==> config.mk <==
export PLATFORM = asap7
export DESIGN_NAME = debounce_event
export DESIGN_NICKNAME = d
export VERILOG_FILES = /design/src/rtl/debounce_pkg.sv /design/src/rtl/debounce_event_channel.sv /design/src/rtl/debounce_event.sv
export SDC_FILE = /design/constraint.sdc
export NUM_CORES = 1
export LEC_CHECK = 0
export ABC_AREA = 1
export BUFFER_PORTS_ARGS = -buffer_cell BUFx3_ASAP7_75t_R
export CORE_ASPECT_RATIO = 1.25
export CORE_MARGIN = 1.5
export CORE_UTILIZATION = 62
export CORNER = BC
export DETAILED_ROUTE_END_ITERATION = 16
export PLACE_DENSITY = 0.82
export SKIP_LAST_GASP = 1
export SLEW_MARGIN = 20
export SYNTH_ARGS = -nofsm -noshare
export SYNTH_HDL_FRONTEND = slang
export SYNTH_SLANG_ARGS = --single-unit
==> constraint.sdc <==
# times in ps, capacitances in fF
create_clock -name i_clk -period 252 [get_ports i_clk]
set_clock_uncertainty 20 [all_clocks]
set_input_delay 63 -clock i_clk [delete_from_list [all_inputs] [get_ports i_clk]]
set_output_delay 63 -clock i_clk [all_outputs]
set_load 2 [all_outputs]
==> src/rtl/debounce_pkg.sv <==
// Shared types and sizing helpers for the debounce_event button conditioner.
package debounce_pkg;

  typedef enum logic [1:0] {
    ST_RELEASED = 2'd0,
    ST_PRESSED  = 2'd1,
    ST_HELD     = 2'd2
  } chan_state_e;

  // Bits needed to count 0..num_values-1; never narrower than one bit.
  function automatic int cnt_width(input int num_values);
    return (num_values <= 1) ? 1 : $clog2(num_values);
  endfunction

endpackage

==> src/rtl/debounce_event_channel.sv <==
// One button channel: two-flop synchroniser, tick-sampled stability filter and
// RELEASED/PRESSED/HELD state machine driving registered level and event pulses.
module debounce_event_channel
  import debounce_pkg::*;
#(
  parameter int STABLE_TICKS  = 4,
  parameter int LONG_TICKS    = 100,
  parameter int REPEAT_TICKS  = 20,
  parameter int PRESSED_STATE = 1
) (
  input  logic i_clk,
  input  logic i_rst_n,
  input  logic i_long_tick,
  input  logic i_button,
  output logic o_button,
  output logic o_press,
  output logic o_release,
  output logic o_long,
  output logic o_repeat
);

  localparam int CNT_W  = cnt_width(STABLE_TICKS);
  localparam int HOLD_W = cnt_width(LONG_TICKS + 1);
  localparam int REP_W  = cnt_width(REPEAT_TICKS + 1);

  localparam logic [CNT_W-1:0]  CNT_ZERO    = {CNT_W{1'b0}};
  localparam logic [CNT_W-1:0]  CNT_ONE     = CNT_W'(1);
  localparam logic [CNT_W-1:0]  CNT_LAST    = CNT_W'(STABLE_TICKS - 1);
  localparam logic [HOLD_W-1:0] HOLD_ZERO   = {HOLD_W{1'b0}};
  localparam logic [HOLD_W-1:0] HOLD_ONE    = HOLD_W'(1);
  localparam logic [HOLD_W-1:0] HOLD_MAX    = HOLD_W'(LONG_TICKS);
  localparam logic [REP_W-1:0]  REP_ZERO    = {REP_W{1'b0}};
  localparam logic [REP_W-1:0]  REP_ONE     = REP_W'(1);
  localparam logic [REP_W-1:0]  REP_MAX     = REP_W'(REPEAT_TICKS);
  localparam logic              ACTIVE_HIGH = (PRESSED_STATE != 0);

  logic [1:0]        sync_r;
  logic              sample_s;
  logic              accept_s;
  logic              level_r, level_s;
  logic [CNT_W-1:0]  cnt_r, cnt_s;
  chan_state_e       state_r, state_s;
  logic [HOLD_W-1:0] hold_r, hold_s;
  logic [REP_W-1:0]  rep_r, rep_s;
  logic              press_r, press_s;
  logic              release_r, release_s;
  logic              long_r, long_s;
  logic              repeat_r, repeat_s;

  // Two-flop synchroniser for the asynchronous raw input.
  always_ff @(posedge i_clk or negedge i_rst_n) begin
    if (!i_rst_n) begin
      sync_r <= 2'b00;
    end else begin
      sync_r <= {sync_r[0], i_button};
    end
  end

  assign sample_s = ACTIVE_HIGH ? sync_r[1] : ~sync_r[1];

  // Stability filter: a change is accepted only after STABLE_TICKS disagreeing samples in a row.
  always_comb begin
    cnt_s    = cnt_r;
    level_s  = level_r;
    accept_s = 1'b0;
    if (i_long_tick) begin
      if (sample_s == level_r) begin
        cnt_s = CNT_ZERO;
      end else if (cnt_r == CNT_LAST) begin
        accept_s = 1'b1;
        level_s  = sample_s;
        cnt_s    = CNT_ZERO;
      end else begin
        cnt_s = cnt_r + CNT_ONE;
      end
    end else begin
      cnt_s = cnt_r;
    end
  end

  // Hold/repeat state machine; a release accepted on a threshold tick suppresses long/repeat.
  always_comb begin
    state_s   = state_r;
    hold_s    = hold_r;
    rep_s     = rep_r;
    press_s   = 1'b0;
    release_s = 1'b0;
    long_s    = 1'b0;
    repeat_s  = 1'b0;
    if (i_long_tick) begin
      case (state_r)
        ST_RELEASED: begin
          hold_s = HOLD_ZERO;
          rep_s  = REP_ZERO;
          if (accept_s && sample_s) begin
            state_s = ST_PRESSED;
            press_s = 1'b1;
          end else begin
            state_s = ST_RELEASED;
          end
        end
        ST_PRESSED: begin
          if (accept_s && !sample_s) begin
            state_s   = ST_RELEASED;
            hold_s    = HOLD_ZERO;
            rep_s     = REP_ZERO;
            release_s = 1'b1;
          end else begin
            hold_s = (hold_r == HOLD_MAX) ? hold_r : hold_r + HOLD_ONE;
            if (hold_s == HOLD_MAX) begin
              state_s = ST_HELD;
              rep_s   = REP_ZERO;
              long_s  = 1'b1;
            end else begin
              state_s = ST_PRESSED;
            end
          end
        end
        ST_HELD: begin
          if (accept_s && !sample_s) begin
            state_s   = ST_RELEASED;
            hold_s    = HOLD_ZERO;
            rep_s     = REP_ZERO;
            release_s = 1'b1;
          end else if (REPEAT_TICKS > 0) begin
            rep_s = rep_r + REP_ONE;
            if (rep_s == REP_MAX) begin
              rep_s    = REP_ZERO;
              repeat_s = 1'b1;
            end else begin
              repeat_s = 1'b0;
            end
          end else begin
            rep_s = rep_r;
          end
        end
        default: begin
          state_s = ST_RELEASED;
          hold_s  = HOLD_ZERO;
          rep_s   = REP_ZERO;
        end
      endcase
    end else begin
      state_s = state_r;
    end
  end

  // Filter, state and registered outputs.
  always_ff @(posedge i_clk or negedge i_rst_n) begin
    if (!i_rst_n) begin
      level_r   <= 1'b0;
      cnt_r     <= CNT_ZERO;
      state_r   <= ST_RELEASED;
      hold_r    <= HOLD_ZERO;
      rep_r     <= REP_ZERO;
      press_r   <= 1'b0;
      release_r <= 1'b0;
      long_r    <= 1'b0;
      repeat_r  <= 1'b0;
    end else begin
      level_r   <= level_s;
      cnt_r     <= cnt_s;
      state_r   <= state_s;
      hold_r    <= hold_s;
      rep_r     <= rep_s;
      press_r   <= press_s;
      release_r <= release_s;
      long_r    <= long_s;
      repeat_r  <= repeat_s;
    end
  end

  assign o_button  = level_r;
  assign o_press   = press_r;
  assign o_release = release_r;
  assign o_long    = long_r;
  assign o_repeat  = repeat_r;

endmodule

==> src/rtl/debounce_event.sv <==
// Multi-channel button conditioner: N independent debounce/long-press channels
// sharing one sample tick.
module debounce_event
  import debounce_pkg::*;
#(
  parameter int N             = 4,
  parameter int STABLE_TICKS  = 4,
  parameter int LONG_TICKS    = 100,
  parameter int REPEAT_TICKS  = 20,
  parameter int PRESSED_STATE = 1
) (
  input  logic         i_clk,
  input  logic         i_rst_n,
  input  logic         i_long_tick,
  input  logic [N-1:0] i_button,
  output logic [N-1:0] o_button,
  output logic [N-1:0] o_press,
  output logic [N-1:0] o_release,
  output logic [N-1:0] o_long,
  output logic [N-1:0] o_repeat
);

  for (genvar ch = 0; ch < N; ch++) begin : g_chan
    debounce_event_channel #(
      .STABLE_TICKS (STABLE_TICKS),
      .LONG_TICKS   (LONG_TICKS),
      .REPEAT_TICKS (REPEAT_TICKS),
      .PRESSED_STATE(PRESSED_STATE)
    ) u_chan (
      .i_clk      (i_clk),
      .i_rst_n    (i_rst_n),
      .i_long_tick(i_long_tick),
      .i_button   (i_button[ch]),
      .o_button   (o_button[ch]),
      .o_press    (o_press[ch]),
      .o_release  (o_release[ch]),
      .o_long     (o_long[ch]),
      .o_repeat   (o_repeat[ch])
    );
  end

endmodule
==> results of run 1 <==
-- cells in the final DEF (no fill, tap or decap), drive strengths merged --
master and count:
TIEHI 92, OA211 4, OAI22 3, NAND2 43, AOI21 13, INV 112
OR4 9, XOR2 22, AOI211 2, NOR3 7, NOR2 78, OA21 14
AO21 26, AND3 25, XNOR2 3, AND4 6, BUF 64, AO22 7
AND2 15, OR5 2, NAND3 14, AO32 1, AOI22 3, OR2 2
DFFASRHQN 92, OR3 2, OAI21 37, AND5 4
-- registers in the layout, indices dropped and copies added (netlist names) --
register / count
g_chan.u_chan.cnt_r: 8
g_chan.u_chan.state_r: 8
g_chan.u_chan.hold_r: 28
g_chan.u_chan.rep_r: 20
g_chan.u_chan.o_long: 4
g_chan.u_chan.sync_r: 8
g_chan.u_chan.o_button: 4
g_chan.u_chan.o_press: 4
g_chan.u_chan.o_repeat: 4
g_chan.u_chan.o_release: 4
-- through the flow --
stage	util	setup slack (ps)	instance area, um2	cells
finish	0.717	10.6	90.4	794
detailed placement	0.700	9.58	88.3	771
global route	0.717	6.30	90.4	794
global placement	0.700	12.6	88.3	771
floorplan	-	23.8	84.2	664
CTS	0.717	13.7	90.4	793
-- layer usage --
metal / global-route usage / vias up / part of all wire / wire (um)
M4: 0.0198 / 20 / 0.065 / 82
M3: 0.176 / 203 / 0.57 / 721
M1: - / 1964 / - / -
M7: 0 / - / 0 / 0
M5: 0.0157 / 0 / 0.017 / 21
M6: 0 / 0 / 0 / 0
M2: 0.154 / 2863 / 0.34 / 433
-- what timing repair did --
item,4_1_cts,5_1_grt
endpoints found under the setup margin,0,0
hold buffers,6,1
hold endpoints to repair,4,1
-- power breakdown --
group | leakage [nW] | switching, mW | internal (mW) | total (mW)
registers | 9.81 | 0.126 | 0.545 | 0.671
clock network | 1.21 | 0.196 | 0.121 | 0.317
logic | 32.2 | 0.423 | 0.314 | 0.738
-- worst max-delay path, stage by stage (launching register included) --
cell and delay, ps:
DFFASRHQNx1 53, NOR2x2 21, NAND2x1 22, XNOR2x2 32
NAND2x2 12, NOR2x2 11, AOI21x1 27, NOR2x1 14
OAI21x1 10
-- worst paths after layout --
path	end	cells after the start
setup / recovery	g_chan[0].u_chan.rep_r[0]	8
hold / removal	g_chan[2].u_chan.hold_r[0]	1
setup reg to reg	g_chan[0].u_chan.rep_r[0]	8
min in group i_clk	g_chan[3].u_chan.sync_r[0]	2
hold reg to reg	g_chan[2].u_chan.sync_r[1]	1
max in group asynchronous	g_chan[0].u_chan.cnt_r[1]	2
-- area by class of cell --
| cell class | instances | area [um2] | area share |
|---|---|---|---|
| multi-input cells | 342 | 37.5 | 0.415 |
| tie cells | 92 | 4.02 | 0.0445 |
| clock inverters | 5 | 0.437 | 0.00484 |
| inverters | 107 | 4.99 | 0.0551 |
| flip-flops and latches | 92 | 34.9 | 0.386 |
| clock buffers | 11 | 1.17 | 0.0129 |
| well taps | 92 | 2.68 | 0.0297 |
| repair buffers | 53 | 4.71 | 0.0521 |
-- cell families (layout without fill, tap and decap cells) --
group / Yosys count / in the layout / synth area share
AND/OR/NAND/NOR: 207 / 207 / 0.265
buffers and inverters: 138 / 176 / 0.0964
AO/OA/AOI/OAI: 110 / 110 / 0.153
flip-flops: 92 / 92 / 0.435
XOR/XNOR: 25 / 25 / 0.0502
other: 1 / 92 / 0.000545
==> impl_metrics.tcl, run 1 <==
set metrics [dict create \
    avgSynthCellArea_um2 0.140 \
    die_width_um 13.2 \
    cts_root_buf "BUFx4" \
    clkLatencyLatePin_ps 50 \
    drv_cap 0 \
    crit_start "g_chan[0].u_chan.hold_r[0]" \
    crit-reg2reg-launch "g_chan[0].u_chan.hold_r[0]" \
    drv_slew 0 \
    worstSetupPathType "reg2reg" \
    die-area_um2 207 \
    drc 0 \
    fmax_mhz 4140 \
    ys_top_cells_by_count "INVx1, DFFASRHQNx1, NOR2x1" \
    hold_viol_final 0 \
    syn2layout_area_growth_pct 12.8 \
    cts_made_buffers 9 \
    fin_crit_sh 0.958 \
    gp_congestion 0.505 \
    synth_seq_cells 92 \
    num-fill-cells 674 \
    grt_max_degree 42 \
    setup-violations-final 0 \
    p_leak_nw 43.2 \
    syn_area_um2 80.2 \
    yosys_warnings 1 \
    start_kind "flip-flop" \
    drt_iter0_drc 100 \
    grt_pass1_vias 4799 \
    p_per_area_nw_per_um2 19100 \
    r2r_slack_ps 11 \
    via_per_inst 6.36 \
    path_max_fanout 6 \
    ir_drop_v 0.00710 \
    hp-class "in2async" \
    run_status "finished, final reports clean" \
    finalPower_mw 1.73 \
    grt_pass1_wl_um 2140 \
    hpwlAfterDp_um 993 \
    synthCells 573 \
    clock_sink_count 92 \
    synth.distinct_cells 43 \
    yosysTopAreaCellShare 0.435 \
    diodes 0 \
    dr.pass1.iters 3 \
    rsz0062_at_grt "false" \
    overflow 0 \
    die_h_um 15.7 \
    cts_buffer_depth 2 \
    cts_setup_buffers 0 \
    seq_area_frac_synth 0.435 \
    htreeDepth 3 \
    cts_tree "built" \
    ioPinCount 27 \
    routedWlPerCell_um 1.58 \
    wl_um 1260 \
    clkSlewWorstSetupHoldPaths_ps 22 \
    final.setup.tns_ps 0 \
    ant_nets 0 \
    yosys-top-cells-area "DFFASRHQNx1, NOR2x1, OAI21x1" \
    crit_required_ps 266 \
    tightest_slew_ps 96.7 \
    ctsResizeCount 0 \
    std_cell_rows 46 \
    async_flop_share 1.00 \
    port_buffers 26 \
    relSlewSlack 0.698 \
    fin_nets 704 \
    drive_gt1_frac 0.225 \
    critPathCaptureType "flip-flop" \
    grtUsageTotal 0.0762 \
    whs_ps 2.52 \
    initial_core_util 0.636 \
    period_needed_ps 241 \
    worstPathArrival_ps 256 \
    route.vias.total 5050 \
    fp.coreArea_um2 126 \
    synth_most_common_cell "INVx1" \
    yosys_most_used_dff "DFFASRHQNx1" \
    synth_area_leader_cell "DFFASRHQNx1" \
]
Note: power is estimated with default switching activity, not from simulation.
==> run 2: changes to the inputs <==
- CORE_UTILIZATION: 62 -> 30
- PLACE_DENSITY: 0.82 -> 0.48
==> impl_metrics.tcl, run 2 (synthesis gave the netlist of run 1 again) <==
set metrics [dict create \
    run_status "finished, final reports clean" \
    worstPathArrival_ps 253 \
    drc 0 \
    grtUsageTotal 0.0463 \
    port_buffers 26 \
    wl_m2_um 541 \
    syn2layout_area_growth_pct 14.5 \
    die_h_um 21.3 \
    cts_setup_buffers 0 \
    clkSlewWorstSetupHoldPaths_ps 22 \
    cts_root_buf "BUFx4" \
    finalPower_mw 1.73 \
    p_sw_mw 0.736 \
    top_layer "M5" \
    drv_slew 0 \
    final.setup.tns_ps 0 \
    gp_congestion 0.530 \
    grt_pass1_wl_um 2260 \
    route.vias.total 4888 \
    wl_um 1360 \
    rsz0062_at_grt "false" \
    setup_ws_ps 16.5 \
    start_kind "flip-flop" \
    die_width_um 17.6 \
    fmax_mhz 4250 \
    critPathCaptureType "flip-flop" \
    hpwlAfterDp_um 1020 \
    path_max_fanout 6 \
    cts_made_buffers 9 \
    hp-class "in2async" \
    setup-violations-final 0 \
    dp_slack_ps 9.23 \
    top_regs "g_chan.u_chan.hold_r (28), g_chan.u_chan.rep_r (20)" \
    fp.coreArea_um2 264 \
    wl_m4_um 55 \
    ioPinCount 27 \
    crit_required_ps 269 \
    initial_core_util 0.304 \
    die-area_um2 375 \
    largest_reg_flops 28 \
    std_cell_rows 67 \
    p_leak_nw 43.4 \
    p_int_mw 0.998 \
    fin_nets 706 \
    routedWlPerCell_um 1.62 \
    swShare 0.424 \
    drv_cap 0 \
    grt_max_degree 41 \
    htreeDepth 3 \
    via_per_inst 5.83 \
    overflow 0 \
    worstSetupPathType "reg2reg" \
    final_common_cell "INVx1" \
    drive_gt1_frac 0.227 \
    period_needed_ps 236 \
    hold_viol_final 0 \
    p_per_area_nw_per_um2 18900 \
    wl_m3_um 730 \
    drt_iter0_drc 36 \
    ant_nets 0 \
    clkPwrFrac 0.191 \
    tightest_slew_ps 92.8 \
    diodes 0 \
    final_cell_mix "INVx1, DFFASRHQNx1, TIEHIx1" \
    clock_sink_count 92 \
    top_register "g_chan.u_chan.hold_r" \
    dr.pass1.iters 3 \
    cts_tree "built" \
    r2r_slack_ps 16 \
    ir_drop_v 0.00413 \
    clkLatencyLatePin_ps 51 \
    grt_pass1_vias 4781 \
    combinationalPowerShare 0.423 \
    pwr-share-seq 0.386 \
    holdBufCountCts 9 \
    relSlewSlack 0.710 \
    ctsResizeCount 0 \
    cts_buffer_depth 2 \
    fin_crit_sh 0.935 \
]
-- run 2: area by class of cell --
type,instances,area [um2]
inverter,107,4.99
sequential,92,34.9
tie,92,4.02
clock buffer,13,1.41
timing repair buffer,55,4.86
fill,1280,172
tap,134,3.91
clock inverter,3,0.248
multi-input combinational,342,37.5
-- run 2: through the flow --
step	hold WS [ps]	cells	area, um2	utilization
final	7.51	838	91.9	0.348
after detailed placement	11.5	813	89.5	0.339
after global placement	11.1	813	89.5	0.339
after CTS	6.85	838	91.9	0.348
after floorplan	10.8	664	84.2	-
after global routing	6.78	838	91.9	0.348
-- run 2: critical path, stage by stage (launching register included) --
cell	delay [ps]
DFFASRHQNx1	52
NOR2x2	20
NAND2x1	21
XNOR2x2	31
NAND2x2	11
NOR2x2	11
AOI21x1	27
NOR3x1	17
NOR2x1	9
-- run 2: path summary, 6_finish.rpt --
path                                             from                    endpoint  cells past startpoint
hold reg to reg            g_chan[2].u_chan.sync_r[0]  g_chan[2].u_chan.sync_r[1]                      1
setup / recovery           g_chan[0].u_chan.hold_r[0]   g_chan[0].u_chan.rep_r[1]                      8
max in group asynchronous                     i_rst_n   g_chan[3].u_chan.rep_r[4]                      3
min in group i_clk         g_chan[2].u_chan.sync_r[0]  g_chan[2].u_chan.sync_r[1]                      1
setup reg to reg           g_chan[0].u_chan.hold_r[0]   g_chan[0].u_chan.rep_r[1]                      8
hold / removal                                i_rst_n  g_chan[0].u_chan.hold_r[6]                      2
-- run 2: routing by layer --
metal	vias up	global-route usage
M1	1969	-
M2	2768	0.0998
M3	124	0.0968
M4	27	0.0148
M5	0	0.0131
M6	0	0
M7	-	0
-- run 2: power groups by stage --
stage / combinational, mW / clock (mW) / sequential (mW)
after floorplan: 0.626 / 0 / 0.681
after global placement: 0.733 / 0 / 0.682
after detailed placement: 0.735 / 0 / 0.683
after CTS: 0.741 / 0.341 / 0.671
after global routing: 0.772 / 0.357 / 0.679
final: 0.733 / 0.331 / 0.670
==> run 3: changes to the inputs <==
- SYNTH_HIERARCHICAL: not set -> 1
- SYNTH_MINIMUM_KEEP_SIZE: not set -> 0
- clock period: 252 -> 270 ps (I/O delays scaled with it)
==> impl_metrics.tcl, run 3 <==
set metrics [dict create \
    run_status "finished, final reports clean" \
    crit-reg2reg-launch "g_chan[0].u_chan/hold_r[0]" \
    synth_xor_area_frac 0.0461 \
    via_per_inst 5.90 \
    die_h_um 21.3 \
    top_regs "g_chan.u_chan/hold_r (28), g_chan.u_chan/rep_r (20)" \
    grt_busiest_layer "M3" \
    route.vias.total 4966 \
    wl_um 1360 \
    finalPower_mw 1.73 \
    seq_area_frac_synth 0.433 \
    yosys_most_used_dff "DFFASRHQNx1" \
    clkSlewWorstSetupHoldPaths_ps 25 \
    ys_top_cells_by_count "DFFASRHQNx1, INVx1, NOR2x1" \
    gp_congestion 0.557 \
    final.setup.tns_ps 0 \
    drv_cap 0 \
    grt_use_m2 0.0996 \
    start_kind "flip-flop" \
    relSlewSlack 0.804 \
    holdBufCountCts 5 \
    p_int_mw 0.968 \
    synth_comb_area_leader "simple AND/OR/NAND/NOR gates" \
    htreeDepth 3 \
    syn_area_um2 80.6 \
    ir_drop_v 0.00426 \
    synthAdderAreaFrac 0 \
    dr.pass1.iters 3 \
    synth_area_leader_cell "DFFASRHQNx1" \
    synth_most_common_cell "DFFASRHQNx1" \
    p_per_area_nw_per_um2 18800 \
    r2r_slack_ps 32 \
    cts_root_buf "BUFx4" \
    top_register "g_chan.u_chan/hold_r" \
    avgSynthCellArea_um2 0.141 \
    cts_buffer_depth 2 \
    critPathCaptureType "flip-flop" \
    largest_reg_flops 28 \
    async_flop_share 1.00 \
    grt.m4_usage 0.0116 \
    fmax_mhz 4210 \
    ioPinCount 27 \
    swShare 0.441 \
    pwr-share-seq 0.394 \
    synth_compound_area_frac 0.150 \
    hold_start "i_button[3]" \
    synth.distinct_cells 34 \
    initial_core_util 0.305 \
    period_needed_ps 238 \
    path_max_fanout 5 \
    drt_iter0_drc 94 \
    use_m3 0.0997 \
    grt_pass1_wl_um 2300 \
    rsz0062_at_grt "false" \
    synth_seq_cells 92 \
    cts_tree "built" \
    std_cell_rows 67 \
    ant_nets 0 \
    worstPathArrival_ps 255 \
    min_path_cells 2 \
    diodes 0 \
    yosys.area_share.simple 0.286 \
    combinationalPowerShare 0.442 \
    crit_required_ps 287 \
    p_leak_nw 44.7 \
    p_sw_mw 0.763 \
    syn2layout_area_growth_pct 14.3 \
    drc 0 \
    yosys-top-cells-area "DFFASRHQNx1, NOR2x1, NAND2x1" \
    overflow 0 \
    fin_crit_sh 0.880 \
    worstSetupPathType "reg2reg" \
    synthCells 572 \
    hpwlAfterDp_um 1040 \
    yosys_warnings 36 \
    die_width_um 17.7 \
    drv_slew 0 \
    setup-violations-final 0 \
    fin_nets 709 \
    clkPwrFrac 0.164 \
    port_buffers 26 \
    hp-class "in2reg" \
    r2r_end "g_chan[0].u_chan/rep_r[2]" \
    worstRegToRegCells 8 \
    final_cell_mix "DFFASRHQNx1, TIEHIx1, INVx1" \
    cts_made_buffers 9 \
    hold_path_end "g_chan[3].u_chan/sync_r[0]" \
    die-area_um2 377 \
    yosysTopAreaCellShare 0.433 \
    fp.coreArea_um2 265 \
    hold_viol_final 0 \
    grt_max_degree 29 \
    clock_sink_count 92 \
    grt_pass1_vias 4925 \
    tightest_slew_ps 62.9 \
    grtUsageTotal 0.0463 \
    drive_gt1_frac 0.238 \
    routedWlPerCell_um 1.62 \
    clkLatencyLatePin_ps 52 \
    ctsResizeCount 0 \
    cts_setup_buffers 0 \
]
-- run 3: layout make-up --
cell class / instances / area, um2
fillers: 1239 / 173
well taps: 134 / 3.91
repair buffers: 39 / 3.46
clock buffers: 10 / 0.991
multi-input cells: 355 / 38.9
inverters: 113 / 5.45
flip-flops and latches: 92 / 34.9
tie cells: 92 / 4.02
clock inverters: 6 / 0.481
-- run 3: cells by family (layout without fill, tap and decap cells) --
kind of cell / Yosys count / in the layout
buffers and inverters: 121 / 168
xor gates and xnor gates: 23 / 23
AOI/OAI and AO/OA: 113 / 113
and+or+nand+nor: 219 / 219
other: 4 / 92
DFF: 92 / 92
-- run 3: routing by layer --
metal  up-vias  routed length [um]
M1        1981                   -
M2        2842                 544
M3         117                 733
M4          26                  58
M7           -                   0
M6           0                   0
M5           0                  24
-- run 3: worst max path at each step --
stage,cells past startpoint,from,slack [ps],end
global placement,7,i_long_tick,22,g_chan[3].u_chan/hold_r[0]
CTS,8,g_chan[2].u_chan/hold_r[0],34,g_chan[2].u_chan/rep_r[2]
finish,8,g_chan[0].u_chan/hold_r[0],32,g_chan[0].u_chan/rep_r[2]
global route,8,g_chan[2].u_chan/hold_r[0],24,g_chan[2].u_chan/rep_r[2]
floorplan,8,i_long_tick,36,g_chan[2].u_chan/hold_r[2]
detailed placement,8,i_long_tick,21,g_chan[1].u_chan/hold_r[2]
-- run 3: stage by stage --
step / setup slack [ps] / hold WS [ps] / area, um2 / util / instances
floorplan: 35.6 / 10.8 / 84.5 / - / 660
global placement: 21.7 / 11.0 / 90.3 / 0.341 / 820
detailed placement: 20.7 / 11.3 / 90.3 / 0.341 / 820
CTS: 34.2 / 2.01 / 92.1 / 0.348 / 841
global route: 24.3 / 0.709 / 92.1 / 0.348 / 841
finish: 32.4 / 4.35 / 92.1 / 0.348 / 841
-- run 3: worst max-delay path, stage by stage, from the launching register on --
cell and delay (ps):
DFFASRHQNx1 62, NOR2x2 23, NAND2x2 17, NOR2x2 10, XOR2x2 30, INVx2 9, OAI21x1 24, NAND3x1 12
NAND2x1 12
-- run 3: power groups by stage --
stage	Clock (mW)	Combinational (mW)	Sequential, mW
2_1_floorplan	0	0.682	0.682
3_3_place_gp	0	0.765	0.695
3_5_place_dp	0	0.766	0.697
4_1_cts	0.295	0.770	0.684
5_1_grt	0.309	0.804	0.692
6_report	0.285	0.765	0.682
